**src/rtl/adaptive_threshold_sequencer_if.sv**
```systemverilog
// Bus between the adaptive-threshold sequencer and the rest of the pipeline:
// run control, per-stage finished flags, the three image address sources,
// and the status / shared-address outputs of the sequencer.
interface adaptive_threshold_sequencer_if #(
    parameter int WIDTH_BITS  = 8,
    parameter int HEIGHT_BITS = 8,
    parameter int CNT_BITS    = 24
);
    logic                   iStart;
    logic                   iAbort;
    logic                   iBoxFinished;
    logic                   iThreshFinished;
    logic [WIDTH_BITS-1:0]  iBoxCol;
    logic [HEIGHT_BITS-1:0] iBoxRow;
    logic [WIDTH_BITS-1:0]  iThCol;
    logic [HEIGHT_BITS-1:0] iThRow;
    logic [WIDTH_BITS-1:0]  iDispCol;
    logic [HEIGHT_BITS-1:0] iDispRow;

    logic [2:0]             global_state;
    logic                   oStageRst_n;
    logic [WIDTH_BITS-1:0]  oMemCol;
    logic [HEIGHT_BITS-1:0] oMemRow;
    logic                   oBusy;
    logic                   oDone;
    logic                   oError;
    logic [CNT_BITS-1:0]    oCycleCount;

    // Pipeline side: drives requests, flags and addresses, observes status.
    modport master (
        output iStart, iAbort, iBoxFinished, iThreshFinished,
        output iBoxCol, iBoxRow, iThCol, iThRow, iDispCol, iDispRow,
        input  global_state, oStageRst_n, oMemCol, oMemRow,
        input  oBusy, oDone, oError, oCycleCount
    );

    // Sequencer side.
    modport slave (
        input  iStart, iAbort, iBoxFinished, iThreshFinished,
        input  iBoxCol, iBoxRow, iThCol, iThRow, iDispCol, iDispRow,
        output global_state, oStageRst_n, oMemCol, oMemRow,
        output oBusy, oDone, oError, oCycleCount
    );
endinterface

```
**src/rtl/adaptive_threshold_sequencer.sv**
```systemverilog
// Top-level controller of the adaptive-thresholding pipeline. Walks the run
// through clear -> box filter -> clear -> threshold -> done, drives the shared
// global_state bus and the stage clear, guards each stage with a watchdog,
// counts run cycles and steers the shared image-memory address.
module adaptive_threshold_sequencer #(
    parameter int WIDTH_BITS     = 8,
    parameter int HEIGHT_BITS    = 8,
    parameter int TIMEOUT_CYCLES = 1048576,
    parameter int CNT_BITS       = 24
) (
    input  logic                          clock,
    input  logic                          reset,
    adaptive_threshold_sequencer_if.slave bus
);

    typedef enum logic [3:0] {
        S_IDLE,
        S_CLR_BOX,
        S_BOX,
        S_BOX_DRAIN,
        S_CLR_TH,
        S_TH,
        S_TH_DRAIN,
        S_DONE,
        S_ERROR
    } state_t;

    localparam logic [CNT_BITS-1:0] WD_LAST = CNT_BITS'(TIMEOUT_CYCLES - 1);

    state_t                 state;
    state_t                 next_state;
    logic                   clr_second;
    logic [CNT_BITS-1:0]    watchdog;
    logic [CNT_BITS-1:0]    cycle_count;
    logic [2:0]             state_code;
    logic                   stage_rst_n;
    logic                   busy;
    logic                   done;
    logic                   error;
    logic                   wd_expired;
    logic [WIDTH_BITS-1:0]  mem_col;
    logic [HEIGHT_BITS-1:0] mem_row;

    // Value the shared global_state bus carries for each internal state;
    // the clear and drain states share the code of their neighbours.
    function automatic logic [2:0] encode(input state_t s);
        case (s)
            S_BOX, S_BOX_DRAIN: encode = 3'd1;
            S_TH, S_TH_DRAIN:   encode = 3'd2;
            S_DONE:             encode = 3'd3;
            S_ERROR:            encode = 3'd4;
            default:            encode = 3'd0;
        endcase
    endfunction

    // States that belong to an active run and therefore count cycles.
    function automatic logic is_running(input state_t s);
        is_running = (s == S_CLR_BOX) || (s == S_BOX) || (s == S_BOX_DRAIN) ||
                     (s == S_CLR_TH)  || (s == S_TH)  || (s == S_TH_DRAIN);
    endfunction

    assign wd_expired = (watchdog == WD_LAST);

    // Next-state decision; abort beats start, finished flags and timeout.
    always_comb begin
        next_state = state;
        if (bus.iAbort) begin
            next_state = S_IDLE;
        end else begin
            case (state)
                S_IDLE:      if (bus.iStart) next_state = S_CLR_BOX;
                S_CLR_BOX:   if (clr_second) next_state = S_BOX;
                S_BOX: begin
                    if (bus.iBoxFinished)  next_state = S_BOX_DRAIN;
                    else if (wd_expired)   next_state = S_ERROR;
                end
                S_BOX_DRAIN: next_state = S_CLR_TH;
                S_CLR_TH:    if (clr_second) next_state = S_TH;
                S_TH: begin
                    if (bus.iThreshFinished) next_state = S_TH_DRAIN;
                    else if (wd_expired)     next_state = S_ERROR;
                end
                S_TH_DRAIN:  next_state = S_DONE;
                S_DONE:      if (bus.iStart) next_state = S_CLR_BOX;
                S_ERROR:     next_state = S_ERROR;
                default:     next_state = S_IDLE;
            endcase
        end
    end

    // State register plus every registered output, decoded from the next state.
    always_ff @(posedge clock or posedge reset) begin
        if (reset) begin
            state       <= S_IDLE;
            clr_second  <= 1'b0;
            watchdog    <= '0;
            cycle_count <= '0;
            state_code  <= 3'd0;
            stage_rst_n <= 1'b0;
            busy        <= 1'b0;
            done        <= 1'b0;
            error       <= 1'b0;
        end else begin
            state      <= next_state;
            clr_second <= (next_state == state) &&
                          ((state == S_CLR_BOX) || (state == S_CLR_TH));

            if (next_state != state)
                watchdog <= '0;
            else if ((state == S_BOX) || (state == S_TH))
                watchdog <= watchdog + 1'b1;

            if (next_state == S_IDLE)
                cycle_count <= '0;
            else if ((next_state == S_CLR_BOX) && ((state == S_IDLE) || (state == S_DONE)))
                cycle_count <= '0;
            else if (is_running(state) && (cycle_count != '1))
                cycle_count <= cycle_count + 1'b1;

            state_code  <= encode(next_state);
            stage_rst_n <= !((next_state == S_IDLE) || (next_state == S_CLR_BOX) ||
                             (next_state == S_CLR_TH) || (next_state == S_ERROR));
            busy        <= !((next_state == S_IDLE) || (next_state == S_DONE) ||
                             (next_state == S_ERROR));
            done        <= (next_state == S_DONE);
            error       <= (next_state == S_ERROR);
        end
    end

    // Shared image-memory address follows whichever stage global_state names.
    always_comb begin
        mem_col = bus.iDispCol;
        mem_row = bus.iDispRow;
        case (state_code)
            3'd1: begin
                mem_col = bus.iBoxCol;
                mem_row = bus.iBoxRow;
            end
            3'd2: begin
                mem_col = bus.iThCol;
                mem_row = bus.iThRow;
            end
            default: begin
                mem_col = bus.iDispCol;
                mem_row = bus.iDispRow;
            end
        endcase
    end

    assign bus.global_state = state_code;
    assign bus.oStageRst_n  = stage_rst_n;
    assign bus.oBusy        = busy;
    assign bus.oDone        = done;
    assign bus.oError       = error;
    assign bus.oCycleCount  = cycle_count;
    assign bus.oMemCol      = mem_col;
    assign bus.oMemRow      = mem_row;

endmodule

```
**src/flat_wrapper.sv**
```systemverilog
// flat-port wrapper written by rule: the top's interface ports become plain ports
module adaptive_threshold_sequencer_flat 
#(
    parameter int WIDTH_BITS     = 8,
    parameter int HEIGHT_BITS    = 8,
    parameter int TIMEOUT_CYCLES = 1048576,
    parameter int CNT_BITS       = 24
)
  (clock, reset, bus_iStart, bus_iAbort, bus_iBoxFinished, bus_iThreshFinished, bus_iBoxCol, bus_iBoxRow, bus_iThCol, bus_iThRow, bus_iDispCol, bus_iDispRow, bus_global_state, bus_oStageRst_n, bus_oMemCol, bus_oMemRow, bus_oBusy, bus_oDone, bus_oError, bus_oCycleCount);
  adaptive_threshold_sequencer_if #(.WIDTH_BITS(WIDTH_BITS), .HEIGHT_BITS(HEIGHT_BITS), .CNT_BITS(CNT_BITS)) bus_i ();
  input  logic clock;
  input  logic reset;
  input wire logic [$bits(bus_i.iStart)-1:0] bus_iStart;
  input wire logic [$bits(bus_i.iAbort)-1:0] bus_iAbort;
  input wire logic [$bits(bus_i.iBoxFinished)-1:0] bus_iBoxFinished;
  input wire logic [$bits(bus_i.iThreshFinished)-1:0] bus_iThreshFinished;
  input wire logic [$bits(bus_i.iBoxCol)-1:0] bus_iBoxCol;
  input wire logic [$bits(bus_i.iBoxRow)-1:0] bus_iBoxRow;
  input wire logic [$bits(bus_i.iThCol)-1:0] bus_iThCol;
  input wire logic [$bits(bus_i.iThRow)-1:0] bus_iThRow;
  input wire logic [$bits(bus_i.iDispCol)-1:0] bus_iDispCol;
  input wire logic [$bits(bus_i.iDispRow)-1:0] bus_iDispRow;
  output wire logic [$bits(bus_i.global_state)-1:0] bus_global_state;
  output wire logic [$bits(bus_i.oStageRst_n)-1:0] bus_oStageRst_n;
  output wire logic [$bits(bus_i.oMemCol)-1:0] bus_oMemCol;
  output wire logic [$bits(bus_i.oMemRow)-1:0] bus_oMemRow;
  output wire logic [$bits(bus_i.oBusy)-1:0] bus_oBusy;
  output wire logic [$bits(bus_i.oDone)-1:0] bus_oDone;
  output wire logic [$bits(bus_i.oError)-1:0] bus_oError;
  output wire logic [$bits(bus_i.oCycleCount)-1:0] bus_oCycleCount;
  assign bus_i.iStart = bus_iStart;
  assign bus_i.iAbort = bus_iAbort;
  assign bus_i.iBoxFinished = bus_iBoxFinished;
  assign bus_i.iThreshFinished = bus_iThreshFinished;
  assign bus_i.iBoxCol = bus_iBoxCol;
  assign bus_i.iBoxRow = bus_iBoxRow;
  assign bus_i.iThCol = bus_iThCol;
  assign bus_i.iThRow = bus_iThRow;
  assign bus_i.iDispCol = bus_iDispCol;
  assign bus_i.iDispRow = bus_iDispRow;
  assign bus_global_state = bus_i.global_state;
  assign bus_oStageRst_n = bus_i.oStageRst_n;
  assign bus_oMemCol = bus_i.oMemCol;
  assign bus_oMemRow = bus_i.oMemRow;
  assign bus_oBusy = bus_i.oBusy;
  assign bus_oDone = bus_i.oDone;
  assign bus_oError = bus_i.oError;
  assign bus_oCycleCount = bus_i.oCycleCount;
  adaptive_threshold_sequencer #(.WIDTH_BITS(WIDTH_BITS), .HEIGHT_BITS(HEIGHT_BITS), .TIMEOUT_CYCLES(TIMEOUT_CYCLES), .CNT_BITS(CNT_BITS)) u_core (.clock(clock), .reset(reset), .bus(bus_i));
endmodule
```
**config.mk**
```make
export PLATFORM = ihp-sg13g2
export DESIGN_NAME = adaptive_threshold_sequencer_flat
export DESIGN_NICKNAME = d
export VERILOG_FILES = /design/src/rtl/adaptive_threshold_sequencer_if.sv /design/src/rtl/adaptive_threshold_sequencer.sv /design/src/flat_wrapper.sv
export SDC_FILE = /design/constraint.sdc
export NUM_CORES = 1
export LEC_CHECK = 0
export BUFFER_PORTS_ARGS = -buffer_cell sg13g2_buf_2
export CORE_ASPECT_RATIO = 1.25
export CORE_MARGIN = 17
export CORE_UTILIZATION = 49
export DETAILED_ROUTE_END_ITERATION = 10
export PLACE_DENSITY = 0.76
export SYNTH_ARGS = -nofsm -noshare
export SYNTH_HDL_FRONTEND = slang
export SYNTH_SLANG_ARGS = --single-unit
```
**constraint.sdc**
```tcl
create_clock -name clock -period 1.49 [get_ports clock]
set_input_delay 0.149 -clock clock [delete_from_list [all_inputs] [get_ports clock]]
set_output_delay 0.149 -clock clock [all_outputs]
set_load 0.02 [all_outputs]
```
# ---- After elaboration in Yosys (flattened, before gate mapping)
# Index checks and enable logic that the tools add are counted.
dict set report word_totals {
  regBits 60
  latch_bits 0
  ram_bits 0
  mem_bits_ro 0
  inputBits 54
  memories 0
}
dict set report classes {
  n_addsub 2
  n_mul 0
  div 0
  n_lt_le_gt_ge 0
  eq_ne 22
  shift 0
  muxes 16
  n_bitwise 0
  n_reduce_logical 25
}
# cell count
set op_table {}
lappend op_table {{$mux 24} 5}
lappend op_table {{$add 24x1->24 const B} 2}
lappend op_table {{$eq 4x3->1 const B} 8}
lappend op_table {{$pmux 4 s8} 1}
lappend op_table {{$pmux 8 s2} 2}
lappend op_table {{$mux 4} 7}
lappend op_table {{$eq 24x20->1 const B} 1}
lappend op_table {{$ne 24x24->1 const B} 1}
lappend op_table {{$eq 4x2->1 const B} 4}
lappend op_table {{$logic_or 1x1->1} 13}
lappend op_table {{$pmux 3 s4} 1}
lappend op_table {{$eq 4x1->1 const B} 2}
lappend op_table {{$eq 4x4->1 const B} 2}
lappend op_table {{$logic_not 4->1} 2}
lappend op_table {{$reduce_or 2->1} 3}
lappend op_table {{$eq 4x4->1} 1}
lappend op_table {{$ne 4x4->1} 1}
lappend op_table {{$eq 3x1->1 const B} 1}
lappend op_table {{$eq 3x2->1 const B} 1}
lappend op_table {{$logic_and 1x1->1} 3}
lappend op_table {{$reduce_bool 3->1} 1}
lappend op_table {{$logic_not 1->1} 2}
lappend op_table {{$reduce_bool 2->1} 1}

# ---- Logic depth before layout (Yosys ltp)
# Gate-level depths: netlist of run 1.
dict set report depth {
  word_depth 10
  mapped_depth 11
  ltp_nobuf 6
}

# ---- Least setup slack after synthesis of run 1
# Ideal clock, no wire load.
dict set report synth_path {
  path_kind {reg2reg}
  start {register u_core.watchdog[20]}
  end {register u_core.cycle_count[13] (netlist: u_core.bus.oCycleCount[13])}
  setup_time_ps 120
  arrival_ps 1328
  path_slack_ps 41
  path_stages_with_launch 11
  n_path_buf 4
  cell_sequence {dfrbpq_1 -> or4_1 -> nor4_2 -> nand4_1 -> buf_4 -> a21o_1 -> buf_4 -> a221oi_1 -> buf_8 -> buf_16 -> nor2_2}
}
dict set report synth_via {
  elab_chain_cells 9
}
# item line
set synth_lines {}
lappend synth_lines {{from (decl)} adaptive_threshold_sequencer.sv:33} ;# logic [CNT_BITS-1:0] watchdog;
lappend synth_lines {{from (signal assigned)} adaptive_threshold_sequencer.sv:111} ;# watchdog <= watchdog + 1'b1;
lappend synth_lines {{$eq 24x20->1 *} adaptive_threshold_sequencer.sv:62} ;# assign wd_expired = (watchdog == WD_LAST);
lappend synth_lines {{$mux 4 *} {adaptive_threshold_sequencer.sv:75, adaptive_threshold_sequencer.sv:81}}
lappend synth_lines {{$mux 4 (on tied branches)} {adaptive_threshold_sequencer.sv:74, adaptive_threshold_sequencer.sv:80}}
lappend synth_lines {{$pmux 4 s8 *} adaptive_threshold_sequencer.sv:70} ;# case (state)
lappend synth_lines {{$mux 4 *} adaptive_threshold_sequencer.sv:67} ;# if (bus.iAbort) begin
lappend synth_lines {{net u_core.next_state[2]} adaptive_threshold_sequencer.sv:31} ;# state_t next_state;
lappend synth_lines {{$eq 4x1->1} adaptive_threshold_sequencer.sv:115} ;# else if ((next_state == S_CLR_BOX) && ((state == S_IDLE) || (state == S_DONE)))
lappend synth_lines {{$logic_and 1x1->1} adaptive_threshold_sequencer.sv:115}
lappend synth_lines {{$mux 24} adaptive_threshold_sequencer.sv:115}
lappend synth_lines {{$mux 24} adaptive_threshold_sequencer.sv:113} ;# if (next_state == S_IDLE)
lappend synth_lines {{to (signal assigned)} adaptive_threshold_sequencer.sv:118} ;# cycle_count <= cycle_count + 1'b1;
lappend synth_lines {{to (decl)} adaptive_threshold_sequencer.sv:34} ;# logic [CNT_BITS-1:0] cycle_count;
# Mark *: on every way through the listed nets, which the timed path passes. The rest lies on a longest branch.
# A chain may end at the register's enable or synchronous reset.

# ---- Worst setup path in the final report of run 1
dict set report layout_path {
  start {register u_core.watchdog[11]}
  end {register u_core.cycle_count[14] (netlist: u_core.bus.oCycleCount[14])}
}
dict set report layout_via {
  elab_chain_cells 9
}
# item line
set layout_lines {}
lappend layout_lines {{$eq 24x20->1 *} adaptive_threshold_sequencer.sv:62}
lappend layout_lines {{$mux 4 *} {adaptive_threshold_sequencer.sv:75, adaptive_threshold_sequencer.sv:81}}
lappend layout_lines {{$mux 4 (on tied branches)} {adaptive_threshold_sequencer.sv:74, adaptive_threshold_sequencer.sv:80}}
lappend layout_lines {{$pmux 4 s8 *} adaptive_threshold_sequencer.sv:70}
lappend layout_lines {{$mux 4 *} adaptive_threshold_sequencer.sv:67}
lappend layout_lines {{$eq 4x1->1} adaptive_threshold_sequencer.sv:115}
lappend layout_lines {{$logic_and 1x1->1} adaptive_threshold_sequencer.sv:115}
lappend layout_lines {{$mux 24} adaptive_threshold_sequencer.sv:115}
lappend layout_lines {{$mux 24} adaptive_threshold_sequencer.sv:113}
# Mark *: on every way between the ends. The rest lies on a longest branch, timed or not.

==> summary.txt, run 1 <==
Outcome
  • Status: finished, violations left
  • Failing checks: fanout limit, setup timing

Routing
  • DRT Pass-1 Iters: 4
  • Vias: 3648
  • Avg WL per Cell: 23.2 um
  • # DRC: 0
  • Total wire length: about 14000 um
  • Routed vias/inst: 5.86
  • Final ANT Viol Nets: 0
  • Iter 0 DRT Violations: between 150 and 200

Yosys
  • Synth Flop Type: dfrbpq_1
  • Top cells by count, synth: 58 x dfrbpq_1, 48 x nor2_1, 38 x nand2_1, 27 x xor2_1
  • Cells after Synth: about 430
  • Per-instance average area after synthesis: between 15 and 20 um2
  • Mapped Area: between 6000 and 7000 um2
  • Syn Nets: roughly 480
  • Yosys top cell area share: a little over two fifths
  • Count of warnings emitted by yosys: 1
  • Most numerous cell in the Yosys netlist: dfrbpq_1
  • Dominant cell type by area after synthesis: dfrbpq_1
  • Sequential share of the synthesized area: approximately 43%
  • Seq cells post-synth: 58
  • Netlist cell types: 34
  • Synth area leaders: dfrbpq_1 43%, xor2_1 5.9%, nor2_1 5.2%

Clocking
  • CTS Buf Count: 17
  • Max Buffers Root-to-Sink: 2
  • H-tree depth: 4
  • CTS root buffer: buf_4
  • Clock sink total: 58
  • Worst skew pair latency: 0.33 ns
  • Clock-pin slew on the worst setup and hold paths: 0.03 ns
  • CTS tree: built

Floorplanning
  • FP Rows: 34
  • Num tapcells: 0
  • Die Height: 165 um
  • Initial Util: between 40% and 50%
  • Die width: about 140 um
  • Core area: between 10000 and 15000 um2
  • Die Area: roughly 23000 um2
  • IO Count: roughly 100

Timing
  • Hold_ws: a little under 0.07 ns
  • Final worst path period need: between 1.5 and 2 ns
  • Worst-margin pin slew: roughly 0.28 ns
  • Slew margin rel.: between 80% and 90%
  • Unrepaired setup endpoints after global routing: yes
  • Final Hold Vio Count: 0
  • Fmax: about 660 MHz
  • Final setup fails: 19
  • Setup TNS: -0.202 ns
  • Final Slew Violations: 0
  • Tcrit/Tclk final: 102%
  • Post-route setup slack: -0.0269 ns
  • Skew final: between 0.002 and 0.0025 ns
  • Max-fanout violation count: 1

Cells and area
  • Layout cell share with drive strength beyond 1: 29.9%
  • Fillers: roughly 700
  • NumNets Final: about 670
  • Ant diodes: 0
  • P&R area growth vs syn: 29.4%

Place
  • PortBufs: 100
  • DP Wirelength: between 10000 and 15000 um
  • GPL Wtd Cong: between 0.5 and 0.6

Setup path
  • Kind of start point of the critical path: register
  • Crit Path Max Fanout: 8
  • Crit path DAT: about 1.7 ns
  • Worst setup EP type: register
  • Req. time, crit path: about 1.7 ns
  • Crit Path Class: register to register

Worst hold path
  • Worst Hold Class: input pin to async pin

Run
  • Max_cap viols: 0

Global routing
  • First-pass GRT wire length: between 20000 and 25000 um
  • Largest net degree at the start of global routing: 17
  • Initial antenna violation count: 0
  • Total GRT Usage: roughly 8.6%
  • Vias in the first global route: between 3000 and 4000
  • Grt total ovfl: 0

Power and ir drop
  • Cell area power density: between 400 and 500 nW/um2
  • Worst vdd ir: around 9 mV
  • Static leakage: roughly 350 nW
[path summary, 6_finish.rpt]
check                      slack (ns)                                     end                                   start  depth (start not counted)
min in group clock               0.09               u_core.state[0]$_DFF_PP0_                     bus_iThreshFinished                          4
max reg2reg                     -0.03  u_core.bus.oCycleCount[14]$_DFFE_PP0P_         u_core.watchdog[11]$_DFFE_PP0P_                          9
min                              0.07  u_core.bus.oCycleCount[23]$_DFFE_PP0P_                                   reset                          2
max in group asynchronous        0.96  u_core.bus.oCycleCount[13]$_DFFE_PP0P_                                   reset                          4
min reg2reg                      0.34  u_core.bus.oCycleCount[23]$_DFFE_PP0P_  u_core.bus.oCycleCount[23]$_DFFE_PP0P_                          2
max                             -0.03  u_core.bus.oCycleCount[14]$_DFFE_PP0P_         u_core.watchdog[11]$_DFFE_PP0P_                          9
[sequential cells by signal, indices dropped and copies added, names as in the netlist]
name,flops
u_core.state,3
u_core.bus.oBusy,1
u_core.bus.global_state,2
u_core.bus.oError,1
u_core.clr_second,1
u_core.watchdog,24
u_core.bus.oDone,1
u_core.bus.oStageRst_n,1
u_core.bus.oCycleCount,24
[worst max-delay path, cell delays in order (launching register included)]
cell and delay, ns:
dfrbpq_1 0.18, and4_2 0.21, buf_2 0.09, and4_1 0.16, a22oi_1 0.07, or3_1 0.18
a221oi_1 0.23, buf_8 0.16, buf_2 0.10, nor2_2 0.04
[cell families (layout without fill, tap and decap cells)]
group / count (synthesis) / after routing / share of synthesized area, %
AO/OA/AOI/OAI: 65 / 65 / 10.1
XOR/XNOR: 46 / 46 / 9.99
buffers and inverters: 42 / 239 / 7.55
flip-flops: 58 / 58 / 42.5
AND/OR/NAND/NOR: 214 / 214 / 29.8
[final cells by class]
class	count	area, um2	share of cell area (%)
flip-flops and latches	58	2850	32.9
inverters	11	61.7	0.714
multi-input cells	325	3390	39.2
clock buffers	17	392	4.53
repair buffers	205	1920	22.2
clock inverters	6	32.7	0.378
[layout by cell type (no fill, tap or decap), drive strengths merged]
master       count
xor2            27
or3              4
buf            221
and2             9
nand2           38
and4             7
xnor2           19
or2              7
nor3            11
o21ai           24
a21o             5
nor2            68
nand4           14
a22oi           23
nand3           24
and3             7
nand2b           4
or4              3
nand3b           1
a21oi            9
nor4             9
a221oi           4
dlygate4sd3      1
inv             17
nor2b            8
dfrbpq          58
[per-layer routing]
metal   share of wire, %  wire length, um  up-vias  global-route usage (%)
Metal2                53             7630     1622                    23.8
Metal4               4.4              632        0                       0
Metal5                 0                0        -                       0
Metal3                43             6160      118                    12.2
Metal1                 -                -     1908                       -
[stage by stage]
stage / cell area, um2 / util (%) / total power, W / worst slack, ns / instances
5_1_grt: 8650 / 64.6 / 0.00411 / -0.0941 / 622
6_report: 8650 / 64.6 / 0.00397 / -0.0269 / 622
3_5_place_dp: 7820 / 58.4 / 0.00264 / -0.0478 / 572
2_1_floorplan: 6680 / - / 0.00250 / 0.0413 / 425
4_1_cts: 8380 / 62.6 / 0.00394 / -0.0157 / 603
3_3_place_gp: 7820 / 58.4 / 0.00263 / -0.00920 / 572
[report_power, final]
| part | switching (W) | total, W | internal, W |
|---|---|---|---|
| registers | 0.0000130 | 0.00215 | 0.00214 |
| clock network | 0.000447 | 0.00127 | 0.000819 |
| logic | 0.000288 | 0.000553 | 0.000265 |
[what timing repair did]
item / in CTS / in global routing
hold buffers: 1 / 0
endpoints found under the hold margin: 1 / 0
setup buffers: 7 / 19
setup endpoints to repair: 54 / 63
pin swaps: 9 / 20
gates resized for setup: 11 / 20
Note: power is estimated with default switching activity, not from simulation.
==> inputs of run 2 (changes only) <==
- CORE_UTILIZATION: 49 -> 35
- PLACE_DENSITY: 0.76 -> 0.56
==> summary.txt, run 2 (synthesis results as in run 1) <==
Floorplanning
  • Die Height: 188 um
  • Num tapcells: 0
  • Die Area: about 30000 um2
  • Die width: about 160 um
  • Initial Util: between 30% and 40%
  • Core area: 18600 um2
  • IO Count: approximately 100
  • FP Rows: 40

Outcome
  • Failing checks: fanout limit
  • Status: finished, violations left

Routing
  • Final ANT Viol Nets: 0
  • Iter 0 DRT Violations: 118
  • Avg WL per Cell: 23.1 um
  • Total wire length: between 10000 and 15000 um
  • Routed vias/inst: roughly 5.7
  • # DRC: 0
  • DRT Pass-1 Iters: 4
  • Vias: 3509

Clocking
  • CTS root buffer: buf_8
  • Worst skew pair latency: 0.30 ns
  • Max Buffers Root-to-Sink: 2
  • Clock sink total: 58
  • CTS tree: built
  • Clock-pin slew on the worst setup and hold paths: around 0.030 ns
  • H-tree depth: 4
  • CTS Buf Count: 17

Setup path
  • Crit path DAT: approximately 1.6 ns
  • Crit Path Class: register to register
  • Req. time, crit path: roughly 1.7 ns
  • Crit Path Max Fanout: 7
  • Kind of start point of the critical path: register
  • Worst Reg2Reg Path Length in Cells: 9
  • Worst setup EP type: register

Global routing
  • Grt total ovfl: 0
  • Total GRT Usage: 6.29%
  • Vias in the first global route: approximately 3500
  • Largest net degree at the start of global routing: 17
  • First-pass GRT wire length: roughly 22000 um
  • Initial antenna violation count: 0

Timing
  • Unrepaired setup endpoints after global routing: yes
  • Fmax: 687 MHz
  • Tcrit/Tclk final: between 90 and 100%
  • Worst-margin pin slew: approximately 0.23 ns
  • Slew margin rel.: between 90% and 100%
  • Final worst path period need: 1.46 ns
  • Final setup fails: 0
  • Final Hold Vio Count: 0
  • Skew final: ~0.011 ns
  • Final Slew Violations: 0
  • Max-fanout violation count: 1
  • Setup TNS: 0 ns

Cells and area
  • FF/Latch Area: approximately 2800 um2
  • NumNets Final: 670
  • P&R area growth vs syn: 35.4%
  • Commonest non-fill, non-tap cells in the layout: 111 x buf_2, 78 x buf_1, 55 x dfrbpq_1, 40 x nor2_2, 38 x nand2_1
  • Final Cell Area: 9050 um2
  • Layout cell share with drive strength beyond 1: about a third
  • Fin util: about half
  • Most common cell after layout, fill and taps aside: buf_2
  • Area of the multi-input gates: between 3000 and 4000 um2
  • Fillers: 1096
  • Ant diodes: 0

Place
  • DP Wirelength: ~11000 um
  • GPL Wtd Cong: 0.481
  • Placed Area: 7950 um2
  • PortBufs: 100

Power and ir drop
  • Cell area power density: ~550 nW/um2
  • Static leakage: 654 nW
  • Worst vdd ir: ~11 mV

Run
  • Max_cap viols: 0

Worst hold path
  • Worst hold path stage count: 2
  • Worst Hold Class: input pin to register
-- run 2: cell count changes in the layout (fill, tap and decap cells not counted), moves of 4 or more --
cell,before,now
buf_8,25,9
buf_16,1,18
nor2_2,22,40
buf_1,74,78
nor2_1,46,28
buf_2,116,111
-- run 2: repair_timing --
item	in CTS	in global routing
hold buffers	0	0
setup buffers	3	9
gates cloned	0	0
pin swaps	1	27
resized for setup	1	42
endpoints found under the setup margin	20	58
-- run 2: where the power goes --
group / internal [W] / switching [W]
clock: 0.00161 / 0.000589
sequential: 0.00214 / 0.0000133
combinational: 0.000296 / 0.000308
total: 0.00405 / 0.000911
-- run 2: final cells by class --
cell class | instances | share of cell area (%)
Timing Repair Buffer | 203 | 21.1
Multi-Input combinational cell | 325 | 38.1
Sequential cell | 58 | 31.5
Clock inverter | 6 | 0.361
Inverter | 11 | 0.662
Clock buffer | 17 | 8.28
-- run 2: per-layer routing --
layer / share of wire, % / wire [um] / GRT usage, %
Metal2: 53 / 7540 / 16.1
Metal5: 0 / 0 / 0
Metal3: 45 / 6430 / 9.67
Metal4: 2.3 / 327 / 0
-- run 2: per-stage QoR --
step	hold slack, ns	setup slack [ns]	std cells	total power (W)
2_1_floorplan	0.205	0.0413	425	0.00250
3_3_place_gp	0.322	0.00554	585	0.00268
3_5_place_dp	0.322	-0.0190	585	0.00268
4_1_cts	0.0188	0.00844	611	0.00491
5_1_grt	0.0168	-0.0597	620	0.00511
6_report	0.0233	0.0339	620	0.00496
-- run 2: path summary, 6_finish.rpt --
kind                                                   startpoint                                endpoint  slack (ns)
max                               u_core.watchdog[20]$_DFFE_PP0P_   u_core.bus.oCycleCount[1]$_DFFE_PP0P_        0.03
min                                                    bus_iAbort               u_core.state[1]$_DFF_PP0_        0.02
max reg2reg                       u_core.watchdog[20]$_DFFE_PP0P_   u_core.bus.oCycleCount[1]$_DFFE_PP0P_        0.03
min reg2reg                u_core.bus.oCycleCount[23]$_DFFE_PP0P_  u_core.bus.oCycleCount[23]$_DFFE_PP0P_        0.33
max in group asynchronous                                   reset   u_core.bus.oCycleCount[9]$_DFFE_PP0P_        0.86
min in group asynchronous                                   reset         u_core.watchdog[11]$_DFFE_PP0P_        0.21
-- run 2: worst max-delay path: stages (launching register included) --
cell and delay, ns:
dfrbpq_1 0.17, or4_1 0.24, nor4_2 0.15, nand4_1 0.12
buf_4 0.12, a21o_1 0.12, a221oi_1 0.15, buf_8 0.14
buf_2 0.10, nor2_1 0.04
==> inputs of run 3 (changes only) <==
- GPL_TIMING_DRIVEN: not set -> 0
- SLEW_MARGIN: not set -> 20
==> summary.txt, run 3 (synthesis results as in run 1) <==
Clocking
  • CTS Buf Count: 17
  • Max Buffers Root-to-Sink: 2
  • H-tree depth: 4
  • CTS root buffer: buf_8
  • Worst skew pair latency: just under 0.3 ns
  • CTS tree: built
  • Clock-pin slew on the worst setup and hold paths: approximately 0.030 ns
  • Clock sink total: 58
  • Hold_buf cts: 0

Routing
  • Routed vias/inst: 5.99
  • Avg WL per Cell: ~26 um
  • DRT Pass-1 Iters: 4
  • Total wire length: between 15000 and 20000 um
  • # DRC: 0
  • Iter 0 DRT Violations: between 150 and 200
  • Vias: about 3800
  • Final ANT Viol Nets: 0

Cells and area
  • Fin util: approximately 52%
  • P&R area growth vs syn: 45.8%
  • Most common cell after layout, fill and taps aside: buf_2
  • Layout Cells excl Fill: 630
  • Area of the multi-input gates: approximately 3500 um2
  • Layout cell share with drive strength beyond 1: approximately two fifths
  • FF/Latch Area: between 2000 and 3000 um2
  • NumNets Final: slightly below 700
  • Fillers: around 1000
  • Ant diodes: 0
  • Commonest non-fill, non-tap cells in the layout: 114 x buf_2, 60 x buf_1, 48 x dfrbpq_1, 45 x nor2_2, 34 x nand2_1

Timing
  • Final setup fails: 38
  • Final Hold Vio Count: 0
  • Skew final: approximately 0.01 ns
  • Final Slew Violations: 0
  • Post-route setup slack: -0.0647 ns
  • Final worst path period need: between 1.5 and 2 ns
  • Setup TNS: -1.58 ns
  • Slew margin rel.: approximately 87%
  • Fmax: roughly 640 MHz
  • Max-fanout violation count: 1
  • Worst-margin pin slew: ~0.31 ns
  • Unrepaired setup endpoints after global routing: yes
  • Tcrit/Tclk final: 104%

Setup path
  • Kind of start point of the critical path: register
  • R2R Setup Slk: -0.06 ns
  • Req. time, crit path: between 1.5 and 2 ns
  • Crit path DAT: 1.72 ns
  • Worst setup EP type: register
  • Crit Path Max Fanout: 8
  • Crit Path Class: register to register

Run
  • Max_cap viols: 0

Power and ir drop
  • Worst vdd ir: between 10 and 15 mV
  • Static leakage: approximately 640 nW
  • Combinational share of power: between 10% and 20%
  • Clock power share: a little over two fifths
  • Switching portion of total power: around a fifth
  • Share of power burned in registers: a little over two fifths
  • Cell area power density: about 530 nW/um2
  • Int Pwr: approximately 0.0042 W
  • Net Switching: between 0.0009 and 0.001 W

Place
  • DP Wirelength: roughly 12000 um
  • Placed cell count: 552
  • Pre-CTS setup slack: -0.465 ns
  • PortBufs: 100
  • GPL Wtd Cong: 0.491

Floorplanning
  • Die Area: approximately 30000 um2
  • FP Rows: 40
  • Num tapcells: 0
  • Core area: 18600 um2
  • Die width: 158 um
  • Initial Util: a little over a third
  • Die Height: 188 um
  • IO Count: 101

Outcome
  • Failing checks: fanout limit, setup timing
  • Status: finished, violations left

Global routing
  • Grt total ovfl: 0
  • Total GRT Usage: under 10%
  • Initial antenna violation count: 0
  • First-pass GRT wire length: 24200 um
  • Largest net degree at the start of global routing: 17
  • Vias in the first global route: ~3700

Worst hold path
  • Worst Hold Class: input pin to register
-- run 3: cell count changes in the layout (fill, tap and decap cells not counted), sizes merged --
cell,before,now
buf,220,230
-- run 3: worst paths after layout --
path | from | cells after the start | to
min | bus_iAbort | 2 | u_core.state[1]$_DFF_PP0_
min reg2reg | u_core.bus.oCycleCount[23]$_DFFE_PP0P_ | 2 | u_core.bus.oCycleCount[23]$_DFFE_PP0P_
max in group asynchronous | reset | 5 | u_core.bus.oCycleCount[23]$_DFFE_PP0P_
max | u_core.state[2]$_DFF_PP0_ | 11 | u_core.bus.oCycleCount[9]$_DFFE_PP0P_
max reg2reg | u_core.state[2]$_DFF_PP0_ | 11 | u_core.bus.oCycleCount[9]$_DFFE_PP0P_
min in group asynchronous | reset | 3 | u_core.watchdog[16]$_DFFE_PP0P_
-- run 3: final cells by class --
| cell class | instances | share of cell area (%) |
|---|---|---|
| Inverter | 11 | 0.745 |
| Clock inverter | 6 | 0.335 |
| Clock buffer | 17 | 7.69 |
| Buffer | 29 | 5.74 |
| Sequential cell | 58 | 29.4 |
| Multi-Input combinational cell | 325 | 36.0 |
| Timing Repair Buffer | 184 | 20.1 |
-- run 3: power by group through the flow --
stage	Sequential [W]	Clock (W)	Combinational [W]
floorplan	0.00218	0	0.000327
global placement	0.00217	0	0.000491
detailed placement	0.00217	0	0.000516
CTS	0.00215	0.00224	0.000712
global route	0.00215	0.00232	0.000823
finish	0.00215	0.00222	0.000778
-- run 3: critical path, cell delays in order (launching register included) --
cell and delay (ns):
dfrbpq_1 0.18, buf_8 0.08, buf_4 0.09, or2_1 0.13, a22oi_1 0.14, nand2_2 0.09, or3_1 0.17, a221oi_1 0.23
buf_8 0.15, buf_16 0.07, buf_16 0.07, nor2_2 0.03
-- run 3: metrics by stage --
step                area [um2]  power (W)  hold WS [ns]
floorplan                 6680    0.00250         0.205
global placement          7590    0.00266         0.321
detailed placement        7790    0.00268         0.318
CTS                       9320    0.00511        0.0202
global route              9740    0.00530        0.0228
finish                    9740    0.00515        0.0413
-- run 3: timing repair --
item	CTS	global route
endpoints found under the hold margin	0	0
gates resized for setup	93	41
endpoints found under the setup margin	66	61
setup buffers	37	23
pin swaps	59	20
-- run 3: layer usage --
metal | part of all wire, % | global-route usage (%) | wire, um
Metal3 | 44 | 10.6 | 7150
Metal5 | 0 | 0 | 0
Metal4 | 3.3 | 0.103 | 532
Metal2 | 53 | 18.2 | 8550
